==> src/rtl/mux_rr_n.sv <==
// N-channel registered multiplexer with valid/ready handshaking.
// Channel choice is either an external select or round-robin among valid inputs.
module mux_rr_n #(
  parameter int WIDTH    = 16,
  parameter int CHANNELS = 4,
  parameter int SEL_W    = $clog2(CHANNELS)
) (
  input  logic                      clk,
  input  logic                      rst_n,
  input  logic                      mode,
  input  logic [SEL_W-1:0]          sel,
  input  logic [CHANNELS*WIDTH-1:0] in_data,
  input  logic [CHANNELS-1:0]       in_valid,
  output logic [CHANNELS-1:0]       in_ready,
  output logic [WIDTH-1:0]          out_data,
  output logic [SEL_W-1:0]          out_chan,
  output logic                      out_valid,
  input  logic                      out_ready
);

  logic [SEL_W-1:0]    ptr_r;
  logic [WIDTH-1:0]    out_data_r;
  logic [SEL_W-1:0]    out_chan_r;
  logic                out_valid_r;

  logic [CHANNELS-1:0] grant_s;
  logic [SEL_W-1:0]    gidx_s;
  logic                hit_s;
  logic                load_s;
  logic                xfer_s;
  logic [SEL_W-1:0]    nxt_ptr_s;

  assign load_s    = !out_valid_r || out_ready;
  assign xfer_s    = hit_s && load_s;
  assign nxt_ptr_s = (int'(gidx_s) == CHANNELS - 1) ? '0 : gidx_s + SEL_W'(1);

  // Grant selection: fixed select, or first valid channel scanning upward from ptr.
  always_comb begin : arb
    int idx;
    idx     = 0;
    grant_s = '0;
    gidx_s  = '0;
    hit_s   = 1'b0;
    if (!mode) begin
      // An out-of-range select matches no channel and so grants nothing.
      for (int i = 0; i < CHANNELS; i++) begin
        if (int'(sel) == i) begin
          grant_s[i] = 1'b1;
          gidx_s     = SEL_W'(i);
          hit_s      = in_valid[i];
        end else begin
        end
      end
    end else begin
      for (int k = 0; k < CHANNELS; k++) begin
        idx = (int'(ptr_r) + k) % CHANNELS;
        if (!hit_s && in_valid[idx]) begin
          grant_s[idx] = 1'b1;
          gidx_s       = SEL_W'(idx);
          hit_s        = 1'b1;
        end else begin
        end
      end
    end
  end

  // Ready goes to the granted channel when the output stage can load, never in reset.
  always_comb begin
    in_ready = '0;
    if (rst_n) begin
      in_ready = grant_s & {CHANNELS{load_s}};
    end else begin
      in_ready = '0;
    end
  end

  // Output stage and round-robin pointer.
  always_ff @(posedge clk or negedge rst_n) begin
    if (!rst_n) begin
      out_data_r  <= '0;
      out_chan_r  <= '0;
      out_valid_r <= 1'b0;
      ptr_r       <= '0;
    end else if (load_s) begin
      if (xfer_s) begin
        out_data_r  <= in_data[gidx_s*WIDTH +: WIDTH];
        out_chan_r  <= gidx_s;
        out_valid_r <= 1'b1;
        if (mode) begin
          ptr_r <= nxt_ptr_s;
        end
      end else begin
        out_valid_r <= 1'b0;
      end
    end
  end

  assign out_data  = out_data_r;
  assign out_chan  = out_chan_r;
  assign out_valid = out_valid_r;

endmodule

==> config.mk <==
export PLATFORM = asap7
export DESIGN_NAME = mux_rr_n
export DESIGN_NICKNAME = d
export VERILOG_FILES = /design/src/rtl/mux_rr_n.sv
export SDC_FILE = /design/constraint.sdc
export NUM_CORES = 1
export LEC_CHECK = 0
export BUFFER_PORTS_ARGS = -buffer_cell BUFx2_ASAP7_75t_R
export CORE_MARGIN = 2
export CORE_UTILIZATION = 46
export CORNER = BC
export DETAILED_ROUTE_END_ITERATION = 7
export GPL_ROUTABILITY_DRIVEN = 0
export PLACE_DENSITY_LB_ADDON = 0.15
export SLEW_MARGIN = 10
export SYNTH_ARGS = -nofsm -noshare
export SYNTH_HDL_FRONTEND = slang
export SYNTH_SLANG_ARGS = --single-unit
==> constraint.sdc <==
# times in ps, capacitances in fF
create_clock -name clk -period 659 [get_ports clk]
set_clock_uncertainty 10 [all_clocks]
set_input_delay 0 -clock clk [delete_from_list [all_inputs] [get_ports clk]]
set_output_delay 0 -clock clk [all_outputs]
set_load 2 [all_outputs]
==> results of run 1 <==
## flip-flops by register name, summed over array words and instances, names as in the netlist
name / cells
out_chan: 2
out_data: 16
out_valid: 1
ptr_r: 2
## final cells by class
type                            count  area share (%)
Clock buffer                        4            1.06
Multi-Input combinational cell    183            43.5
Tie cell                           21            2.16
Inverter                           29            3.01
Tap cell                           58            3.97
Timing Repair Buffer              161            27.6
Sequential cell                    21            18.7
## report_power, final
part	internal (uW)	switching, uW
logic	74.7	59.3
registers	63.3	12.7
clock network	16.5	16.4
total	155	88.4
## worst register-to-register path, stage by stage (launching register included)
cell,delay (ps)
DFFASRHQNx1_ASAP7_75t_R,70
INVx1_ASAP7_75t_R,30
AND3x1_ASAP7_75t_R,24
OR4x1_ASAP7_75t_R,73
AND4x1_ASAP7_75t_R,44
AO21x1_ASAP7_75t_R,13
BUFx2_ASAP7_75t_R,13
OA211x2_ASAP7_75t_R,17
BUFx2_ASAP7_75t_R,13
## layer usage
metal	share of wire [%]	vias to the layer above	wire, um
M1	-	1254	-
M6	0	0	0
M7	0	-	0
M5	8.1	0	79
M2	36	1686	350
M4	12	61	115
M3	44	270	429
## kinds of logic after synthesis
| family | share of synthesized area, % |
|---|---|
| AOI/OAI and AO/OA | 27.8 |
| buffers and inverters | 12.2 |
| other | 0.145 |
| DFF | 26.4 |
| and+or+nand+nor | 33.5 |
## timing repair
action / CTS / global route
endpoints found under the hold margin: 39 / 8
setup buffers: 0 / 0
setup endpoints to repair: 0 / 0
hold buffers: 59 / 6
## synth_stat cells (all sizes together)
cell	instances	area, sq um
OA211	37	4.32
AND4	36	3.67
INV	29	1.28
NAND2	28	2.45
BUF	26	2.39
AO21	22	1.92
DFFASRHQN	21	7.96
OR3	19	1.71
AND3	10	0.889
OA21	8	0.816
AND2	4	0.350
OAI21	3	0.350
OR2	3	0.262
OR4	3	0.306
AO221	2	0.292
OR5	2	0.233
AO22	1	0.131
AO31	1	0.233
AOI21	1	0.117
NAND3	1	0.160
NOR2	1	0.0875
OA31	1	0.219
TIEHI	1	0.0437
## through the flow
step | instance area (sq um) | setup WS [ps] | total power [uW] | utilization, %
floorplan | 31.1 | 427 | 169 | -
global placement | 37.4 | 377 | 196 | 59.3
detailed placement | 37.4 | 374 | 196 | 59.3
CTS | 42.1 | 349 | 242 | 66.9
global route | 42.6 | 331 | 251 | 67.6
finish | 42.6 | 342 | 243 | 67.6
## how the worst min path moves through the flow
stage,to,slack [ps],from,cells after the start
floorplan,out_chan[0],-27,rst_n,0
detailed placement,out_chan[0],4,rst_n,1
global placement,out_chan[0],4,rst_n,1
finish,out_data[7],1,in_data[39],4
CTS,out_data[4],0.02,in_data[36],4
global route,out_data[1],0.4,in_data[33],4
==> Flow_metrics.wiki, run 1 <==
{| class="wikitable"
! Metric !! Value
|-
| Synthesized area per cell || 0.116 sq um
|-
| Total via count after detailed routing || 3271
|-
| Total congestion overflow after global routing || 0
|-
| Die height || 12.1 um
|-
| Global-route wire length before repair || 1500 um
|-
| Pin count of the biggest net entering global routing || 33
|-
| Transition time at the pin with the least slew margin || 166 ps
|-
| Syn Inst Count || 260
|-
| Residual DRC || 0
|-
| Max-cap violations || 0
|-
| M3 Resource Use GR || 14.4%
|-
| Most used cell along the critical path || BUFx2_ASAP7_75t_R
|-
| Maximum root-to-sink buffer count || 2
|-
| Std-Cell Rows || 29
|-
| Power per unit of standard cell area || 5710 nW/um^2
|-
| Startpoint of the worst setup timing path || ptr_r[1]
|-
| Horizontal die dimension || 12.1 um
|-
| Reg-to-Reg End || out_data[13]
|-
| Area occupied by multi-input gates || 18.5 sq um
|-
| Max FO, Critical Path || 32
|-
| Sum of negative setup slack || 0 ps
|-
| Largest delay contributor family on the critical path || simple AND/OR/NAND/NOR gates
|-
| Number of buffers added by the clock tree synthesis step || 3
|-
| Insertion delay of the later-clocked pin in the worst-skew pair || 36 ps
|-
| Antenna cell count || 0
|-
| Worst VDD drop || 1.42 mV
|-
| Overall routing resource usage || 7.63%
|-
| Combined area of all synthesized cells || 30.2 sq um
|-
| Global Route M4 Usage || 2.52%
|-
| Number of fill cells || 375
|-
| Busiest layer in global routing || M2
|-
| Initial standard-cell utilization of the core || 47.9%
|-
| Clock transition at the registers of the reported paths || 28 ps
|-
| Worst hold slack across all endpoints || 1.37 ps
|-
| M2 layer usage reported by global route || 16.5%
|-
| Final hold violation count || 0
|-
| Worst slew margin || 48.2%
|-
| Area grow syn2layout || 40.9%
|-
| Post-detailed-route wirelength per cell || 2.04 um
|-
| Resize count post-CTS || 0
|-
| CP arrival || 332 ps
|-
| Reg-to-reg critical path startpoint || ptr_r[1]
|-
| Ports placed on the boundary || 97
|-
| Non-filler instance count after layout || 477
|-
| Leakage power of the design || 0.0237 uW
|-
| Proportion of layout cells with a drive suffix above 1 || 53.0%
|-
| Worst r2r path cells || 8
|-
| Register-to-register setup slack || 342 ps
|-
| Seq cells post-synth || 21
|-
| Drt initial violations || 139
|-
| Slowest stage cell, crit path || OR4x1_ASAP7_75t_R
|-
| Average via count per standard cell || 6.86
|-
| Time the final worst path needs with I/O delays and setup || 317 ps
|-
| Total instance count after detailed placement || 408
|-
| First-pass iteration count of the detailed router || 4
|-
| Number of buffers inserted by port buffering || 96
|-
| Slowest cell delay on critical path || 73 ps
|-
| Clock tree from TritonCTS || built
|-
| Number of sinks on the clock net || 21
|-
| Total number of yosys warnings || 1
|-
| Setup repair after global routing missed its margin || false
|-
| Sequential fraction of the synthesis area || 26.4%
|-
| Leading cell type in the layout, fill and taps excluded || BUFx2_ASAP7_75t_R
|-
| Total number of nets in the final design || 494
|-
| Die area || 146 sq um
|-
| Final WL || 975 um
|-
| Required arrival time at the worst endpoint || 674 ps
|-
| Capturing element type of the critical path || flip-flop
|-
| Post-DP HPWL || 689 um
|-
| Maximum clock frequency || 3150 MHz
|-
| CP Depth || 8
|-
| Result of the run || finished clean
|-
| Count of different cell masters after synthesis || 30
|-
| Clk Tree Root Cell || BUFx2_ASAP7_75t_R
|-
| Number of routed nets with antenna violations || 0
|-
| Number of global-route vias before repair || 3009
|-
| Setup crit end || out_data[13]
|-
| Worst setup SP type || flip-flop
|-
| Final setup violation count || 0
|-
| Worst hold-check path type || in2reg
|-
| Number of pins with negative max-slew slack in the final report || 0
|-
| Worst path buffer plus inverter count || 3
|-
| Category of the critical setup timing path || reg2reg
|-
| Area of the core || 63.0 sq um
|-
| Combined flip-flop and latch cell area || 7.96 sq um
|-
| Critical-path cell list || INVx1 > AND3x1 > OR4x1 > AND4x1 > AO21x1 > BUFx2 > OA211x2 > BUFx2
|-
| Commonest cells after routing, fill and taps aside || BUFx2_ASAP7_75t_R, OA211x2_ASAP7_75t_R, AND4x1_ASAP7_75t_R
|-
| Total number of H-tree levels || 1
|-
| Final critical-path share of the clock period || 48.1%
|}
Note: power is estimated with default switching activity, not from simulation.
==> run 2, diff against run 1 <==
clock period = 320 ps   (was 659 ps; I/O delays follow)
==> run 2 against run 1 <==
Against the previous run: core utilization rose by 1.4 points; count of clock-buffer cells in the layout fell by 1; maximum frequency rose by 5.1%; power rose by 110%; wire length rose by 1.3%; critical path depth did not move; register-to-register slack got worse by 320 ps; largest cell class unchanged.
==> Flow_metrics.wiki, run 2 (same netlist as run 1, synthesis figures left out) <==
{| class="wikitable"
! Metric !! Value
|-
| Worst slew margin || 72.0%
|-
| Category of the critical setup timing path || reg2reg
|-
| Clock tree from TritonCTS || built
|-
| Non-filler instance count after layout || 489
|-
| Number of buffers inserted by port buffering || 96
|-
| Area grow syn2layout || 43.8%
|-
| Initial standard-cell utilization of the core || 47.9%
|-
| Required arrival time at the worst endpoint || 336 ps
|-
| Count of buffers added by post-CTS timing repair for setup || 0
|-
| Average via count per standard cell || 6.76
|-
| Number of sinks on the clock net || 21
|-
| Final hold violation count || 0
|-
| Critical-path cell list || INVx1 > OA211x2 > OA21x2 > OA21x2 > AO21x1 > BUFx2 > OA211x2 > BUFx2
|-
| Overall routing resource usage || 7.79%
|-
| Capturing element type of the critical path || flip-flop
|-
| Clk Tree Root Cell || BUFx2_ASAP7_75t_R
|-
| Die height || 12.1 um
|-
| Area of the core || 63.0 sq um
|-
| Post-detailed-route wirelength per cell || 2.02 um
|-
| Max FO, Critical Path || 18
|-
| Commonest cells after routing, fill and taps aside || BUFx2_ASAP7_75t_R, OA211x2_ASAP7_75t_R, AND4x1_ASAP7_75t_R
|-
| Maximum root-to-sink buffer count || 2
|-
| Sequential fraction of design power || 31.2%
|-
| Post-DP HPWL || 693 um
|-
| Clock transition at the registers of the reported paths || 32 ps
|-
| Setup repair after global routing missed its margin || false
|-
| Sum of M4 wire segment lengths after detailed routing || 122 um
|-
| Total number of H-tree levels || 1
|-
| Result of the run || finished clean
|-
| Number of routed nets with antenna violations || 0
|-
| Global-route wire length before repair || 1530 um
|-
| Clk pwr share || 10.4%
|-
| Switching share of power || 37.8%
|-
| Std-Cell Rows || 29
|-
| Flip-flop count of the largest register, all copies and words added || 16
|-
| Antenna cell count || 0
|-
| Horizontal die dimension || 12.1 um
|-
| Max-cap violations || 0
|-
| Part of the total power dissipated in combinational logic || 58.4%
|-
| First-pass iteration count of the detailed router || 4
|-
| Residual DRC || 0
|-
| Leading cell type in the layout, fill and taps excluded || BUFx2_ASAP7_75t_R
|-
| Slowest stage cell, crit path || DFFASRHQNx1_ASAP7_75t_R
|-
| Worst setup SP type || flip-flop
|-
| Drt initial violations || 127
|-
| Final setup violation count || 0
|-
| Number of buffers added by the clock tree synthesis step || 3
|-
| Pin count of the biggest net entering global routing || 33
|-
| Maximum clock frequency || 3310 MHz
|-
| Leakage power of the design || 0.0246 uW
|-
| Worst hold-check path type || in2reg
|-
| Slowest cell delay on critical path || 72 ps
|-
| Switching power || 190 uW
|-
| Power per unit of standard cell area || 11600 nW/um^2
|-
| Post-layout power || 503 uW
|-
| CP arrival || 318 ps
|-
| Routed length on M2 || 346 um
|-
| Number of pins with negative max-slew slack in the final report || 0
|-
| Largest delay contributor family on the critical path || compound AO/OA/AOI/OAI gates
|-
| Die area || 146 sq um
|-
| Proportion of layout cells with a drive suffix above 1 || 54.3%
|-
| Time the final worst path needs with I/O delays and setup || 302 ps
|-
| Final WL || 988 um
|-
| Total number of nets in the final design || 506
|-
| Insertion delay of the later-clocked pin in the worst-skew pair || 37 ps
|-
| M3 wirelength from detailed routing || 429 um
|-
| Transition time at the pin with the least slew margin || 89.5 ps
|-
| Internal power of the cells || 313 uW
|-
| Ports placed on the boundary || 97
|-
| Worst VDD drop || 3.25 mV
|-
| Worst path buffer plus inverter count || 3
|-
| Total instance count after detailed placement || 413
|-
| Final critical-path share of the clock period || 94.3%
|-
| Number of global-route vias before repair || 3040
|-
| Total congestion overflow after global routing || 0
|-
| Total via count after detailed routing || 3304
|-
| Sum of negative setup slack || 0 ps
|}
-- run 2: changes by cell type in the layout (fill, tap and decap cells not counted), sizes merged --
cell,previous run,this run
BUF,165,176
INV,29,30
-- run 2: power groups by stage --
stage | Sequential (uW) | Clock [uW] | Combinational, uW
finish | 157 | 52.1 | 294
global route | 158 | 55.1 | 307
CTS | 156 | 52.1 | 293
detailed placement | 159 | 0 | 247
global placement | 159 | 0 | 246
floorplan | 151 | 0 | 197
-- run 2: worst reg2reg max path, stage delays in order (launching register included) --
cell and delay, ps:
DFFASRHQNx1_ASAP7_75t_R 72, INVx1_ASAP7_75t_R 33, OA211x2_ASAP7_75t_R 30, OA21x2_ASAP7_75t_R 33
OA21x2_ASAP7_75t_R 46, AO21x1_ASAP7_75t_R 24, BUFx2_ASAP7_75t_R 13, OA211x2_ASAP7_75t_R 17
BUFx2_ASAP7_75t_R 13
-- run 2: what timing repair did --
action                                  4_1_cts  5_1_grt
resized for setup                             0        0
hold buffers                                 72        0
endpoints found under the setup margin        0        0
endpoints found under the hold margin        39        0
-- run 2: layer usage --
layer,vias up,part of all wire (%),global-route usage (%)
M6,0,0,0
M1,1278,-,-
M7,-,0,0
M4,57,12,2.63
M2,1688,35,17.0
M5,0,8.9,4.19
M3,281,43,14.4
-- run 2: layout make-up --
type	count	area, sq um
tap	58	1.69
tie	21	0.919
clock buffer	3	0.219
multi-input combinational	183	18.5
inverter	29	1.28
fill	391	19.6
clock inverter	1	0.0875
sequential	21	7.96
timing repair buffer	173	12.7
-- run 2: metrics by stage --
| stage | hold WS [ps] | utilization (%) | area (sq um) | setup WS, ps |
|---|---|---|---|---|
| after detailed placement | 3.07 | 60.1 | 37.9 | 47.4 |
| after floorplan | -26.9 | - | 31.1 | 88.2 |
| final | 0.667 | 68.9 | 43.4 | 18.3 |
| after global routing | 1.92 | 68.9 | 43.4 | 14.8 |
| after global placement | 3.34 | 60.1 | 37.9 | 51.8 |
| after CTS | 0.397 | 68.9 | 43.4 | 25.3 |
-- run 2: final timing paths --
kind                              from           end  slack (ps)  cells after the start
max                           ptr_r[1]  out_data[13]          18                      8
min                        in_data[38]   out_data[6]         0.7                      4
min reg2reg                out_chan[0]   out_chan[0]          41                      2
min in group asynchronous        rst_n   out_chan[0]           9                      5
max in group asynchronous        rst_n  out_data[13]         267                      5
max reg2reg                   ptr_r[1]  out_data[13]          18                      8
==> run 3, diff against run 2 <==
CELL_PAD_IN_SITES_DETAIL_PLACEMENT = 0   (was not set)
CELL_PAD_IN_SITES_GLOBAL_PLACEMENT = 1   (was not set)
CORE_ASPECT_RATIO = 0.7   (was not set)
CORE_UTILIZATION = 37   (was 46)
CTS_CLUSTER_SIZE = 25   (was not set)
==> run 3 against run 2 <==
Against the previous run: the flow now finishes with violations (hold timing); flip-flop and latch count stayed put; combinational power up 2%; sequential power hardly changed; worst setup slack better by 7.2 ps; global-route usage fell by 0.70 points; non-clock buffer count grew 5; register-to-register slack improved by 7 ps; critical path depth unchanged; hold slack got worse by 1.3 ps; power grew 6.0%; maximum frequency rose by 2.4%.
==> Flow_metrics.wiki, run 3 (same netlist as run 1, synthesis figures left out) <==
{| class="wikitable"
! Metric !! Value
|-
| Number of buffers added by the clock tree synthesis step || 3
|-
| M3 wirelength from detailed routing || 429 um
|-
| Time the final worst path needs with I/O delays and setup || 295 ps
|-
| Final setup violation count || 0
|-
| Resize count post-CTS || 0
|-
| Sum of M4 wire segment lengths after detailed routing || 147 um
|-
| Failing checks || hold timing
|-
| Routed length on M2 || 399 um
|-
| Max FO, Critical Path || 18
|-
| Worst hold-check path type || in2reg
|-
| Pin count of the biggest net entering global routing || 33
|-
| Total instance count after detailed placement || 411
|-
| Std-Cell Rows || 27
|-
| Slowest cell delay on critical path || 70 ps
|-
| Horizontal die dimension || 14.8 um
|-
| Cell depth of the worst min-delay path || 4
|-
| Clock tree from TritonCTS || built
|-
| Slowest stage cell, crit path || DFFASRHQNx1_ASAP7_75t_R
|-
| Final hold violation count || 3
|-
| Worst setup SP type || flip-flop
|-
| Total via count after detailed routing || 3363
|-
| Final WL || 1040 um
|-
| Setup repair after global routing missed its margin || false
|-
| Maximum root-to-sink buffer count || 2
|-
| Critical-path cell list || INVx1 > OA211x2 > OA21x2 > OA21x2 > AO21x1 > BUFx2 > OA211x2 > BUFx2
|-
| Proportion of layout cells with a drive suffix above 1 || 54.8%
|-
| Commonest cells after routing, fill and taps aside || BUFx2_ASAP7_75t_R, OA211x2_ASAP7_75t_R, AND4x1_ASAP7_75t_R
|-
| Power per unit of standard cell area || 12200 nW/um^2
|-
| Final critical-path share of the clock period || 92.0%
|-
| Post-layout power || 533 uW
|-
| Capturing element type of the critical path || flip-flop
|-
| Leakage power of the design || 0.0250 uW
|-
| Placed inst area || 37.9 sq um
|-
| Total congestion overflow after global routing || 0
|-
| Required arrival time at the worst endpoint || 339 ps
|-
| Worst slew margin || 72.7%
|-
| Sum of negative setup slack || 0 ps
|-
| Worst r2r path cells || 8
|-
| CP arrival || 314 ps
|-
| Number of routed nets with antenna violations || 0
|-
| Insertion delay of the later-clocked pin in the worst-skew pair || 41 ps
|-
| Post-DP HPWL || 755 um
|-
| Total number of H-tree levels || 1
|-
| Non-filler instance count after layout || 490
|-
| Category of the critical setup timing path || reg2reg
|-
| Number of sinks on the clock net || 21
|-
| Global-route wire length before repair || 1580 um
|-
| Maximum clock frequency || 3400 MHz
|-
| Clk Tree Root Cell || BUFx4_ASAP7_75t_R
|-
| Max-cap violations || 0
|-
| Worst VDD drop || 4.53 mV
|-
| Die height || 11.6 um
|-
| Total number of nets in the final design || 511
|-
| Transition time at the pin with the least slew margin || 87.3 ps
|-
| Count of buffers added by post-CTS timing repair for setup || 0
|-
| Finished layout cell area || 43.9 sq um
|-
| Residual DRC || 0
|-
| Worst hold slack across all endpoints || -0.633 ps
|-
| Initial standard-cell utilization of the core || 38.7%
|-
| Flip-flop count of the largest register, all copies and words added || 16
|-
| Area grow syn2layout || 45.3%
|-
| Number of pins with negative max-slew slack in the final report || 0
|-
| First-pass iteration count of the detailed router || 4
|-
| Average via count per standard cell || 6.86
|-
| Post-detailed-route wirelength per cell || 2.12 um
|-
| Ports placed on the boundary || 97
|-
| Result of the run || finished with violations
|-
| Die area || 171 sq um
|-
| Number of global-route vias before repair || 3107
|-
| Area of the core || 77.9 sq um
|-
| Leading cell type in the layout, fill and taps excluded || BUFx2_ASAP7_75t_R
|-
| Drt initial violations || 101
|-
| Clock transition at the registers of the reported paths || 21 ps
|-
| Number of buffers inserted by port buffering || 96
|-
| Antenna cell count || 0
|-
| Overall routing resource usage || 7.10%
|}
-- run 3: critical path: cells and delay by family (launching register included) --
family | cells | cell delay [ps]
compound gates | 5 | 143
flops | 1 | 70
buf+inv | 3 | 57
-- run 3: repair_timing --
action | 4_1_cts | 5_1_grt
endpoints found under the hold margin | 40 | 1
hold buffers | 74 | 1
endpoints found under the setup margin | 0 | 0
-- run 3: metrics by stage --
step           util [%]  hold slack, ps  setup WS (ps)
6_report           56.3          -0.633           25.5
5_1_grt            56.3           0.140           17.8
4_1_cts            56.2           0.250           28.5
3_5_place_dp       48.6            4.71           47.9
3_3_place_gp       48.6            4.78           52.0
2_1_floorplan         -           -26.9           88.2
-- run 3: path summary, 6_finish.rpt --
kind	slack, ps	from	end
worst min register to register	40	out_chan[0]	out_chan[0]
worst max register to register	25	ptr_r[1]	out_data[14]
worst min-delay path	-0.6	in_data[32]	out_data[0]
min in group asynchronous	-0.3	rst_n	out_data[13]
max in group asynchronous	281	rst_n	out_data[15]
worst max-delay path	25	ptr_r[1]	out_data[14]
-- run 3: per-layer routing --
layer / track usage [%] / share of wire [%] / up-vias
M4: 3.36 / 14 / 54
M1: - / - / 1288
M7: 0 / 0 / -
M6: 0 / 0 / 0
M5: 2.19 / 6.0 / 0
M3: 12.7 / 41 / 262
M2: 16.5 / 38 / 1759
-- run 3: where the power goes --
group,switching (uW),internal [uW]
registers,23.8,130
logic,130,170
clock network,36.0,43.7
-- run 3: cell type report --
class / count / area [sq um]
clock buffers: 4 / 0.539
fillers: 483 / 34.1
inverters: 29 / 1.28
multi-input cells: 183 / 18.5
flip-flops and latches: 21 / 7.96
well taps: 54 / 1.57
tie cells: 21 / 0.919
repair buffers: 178 / 13.1
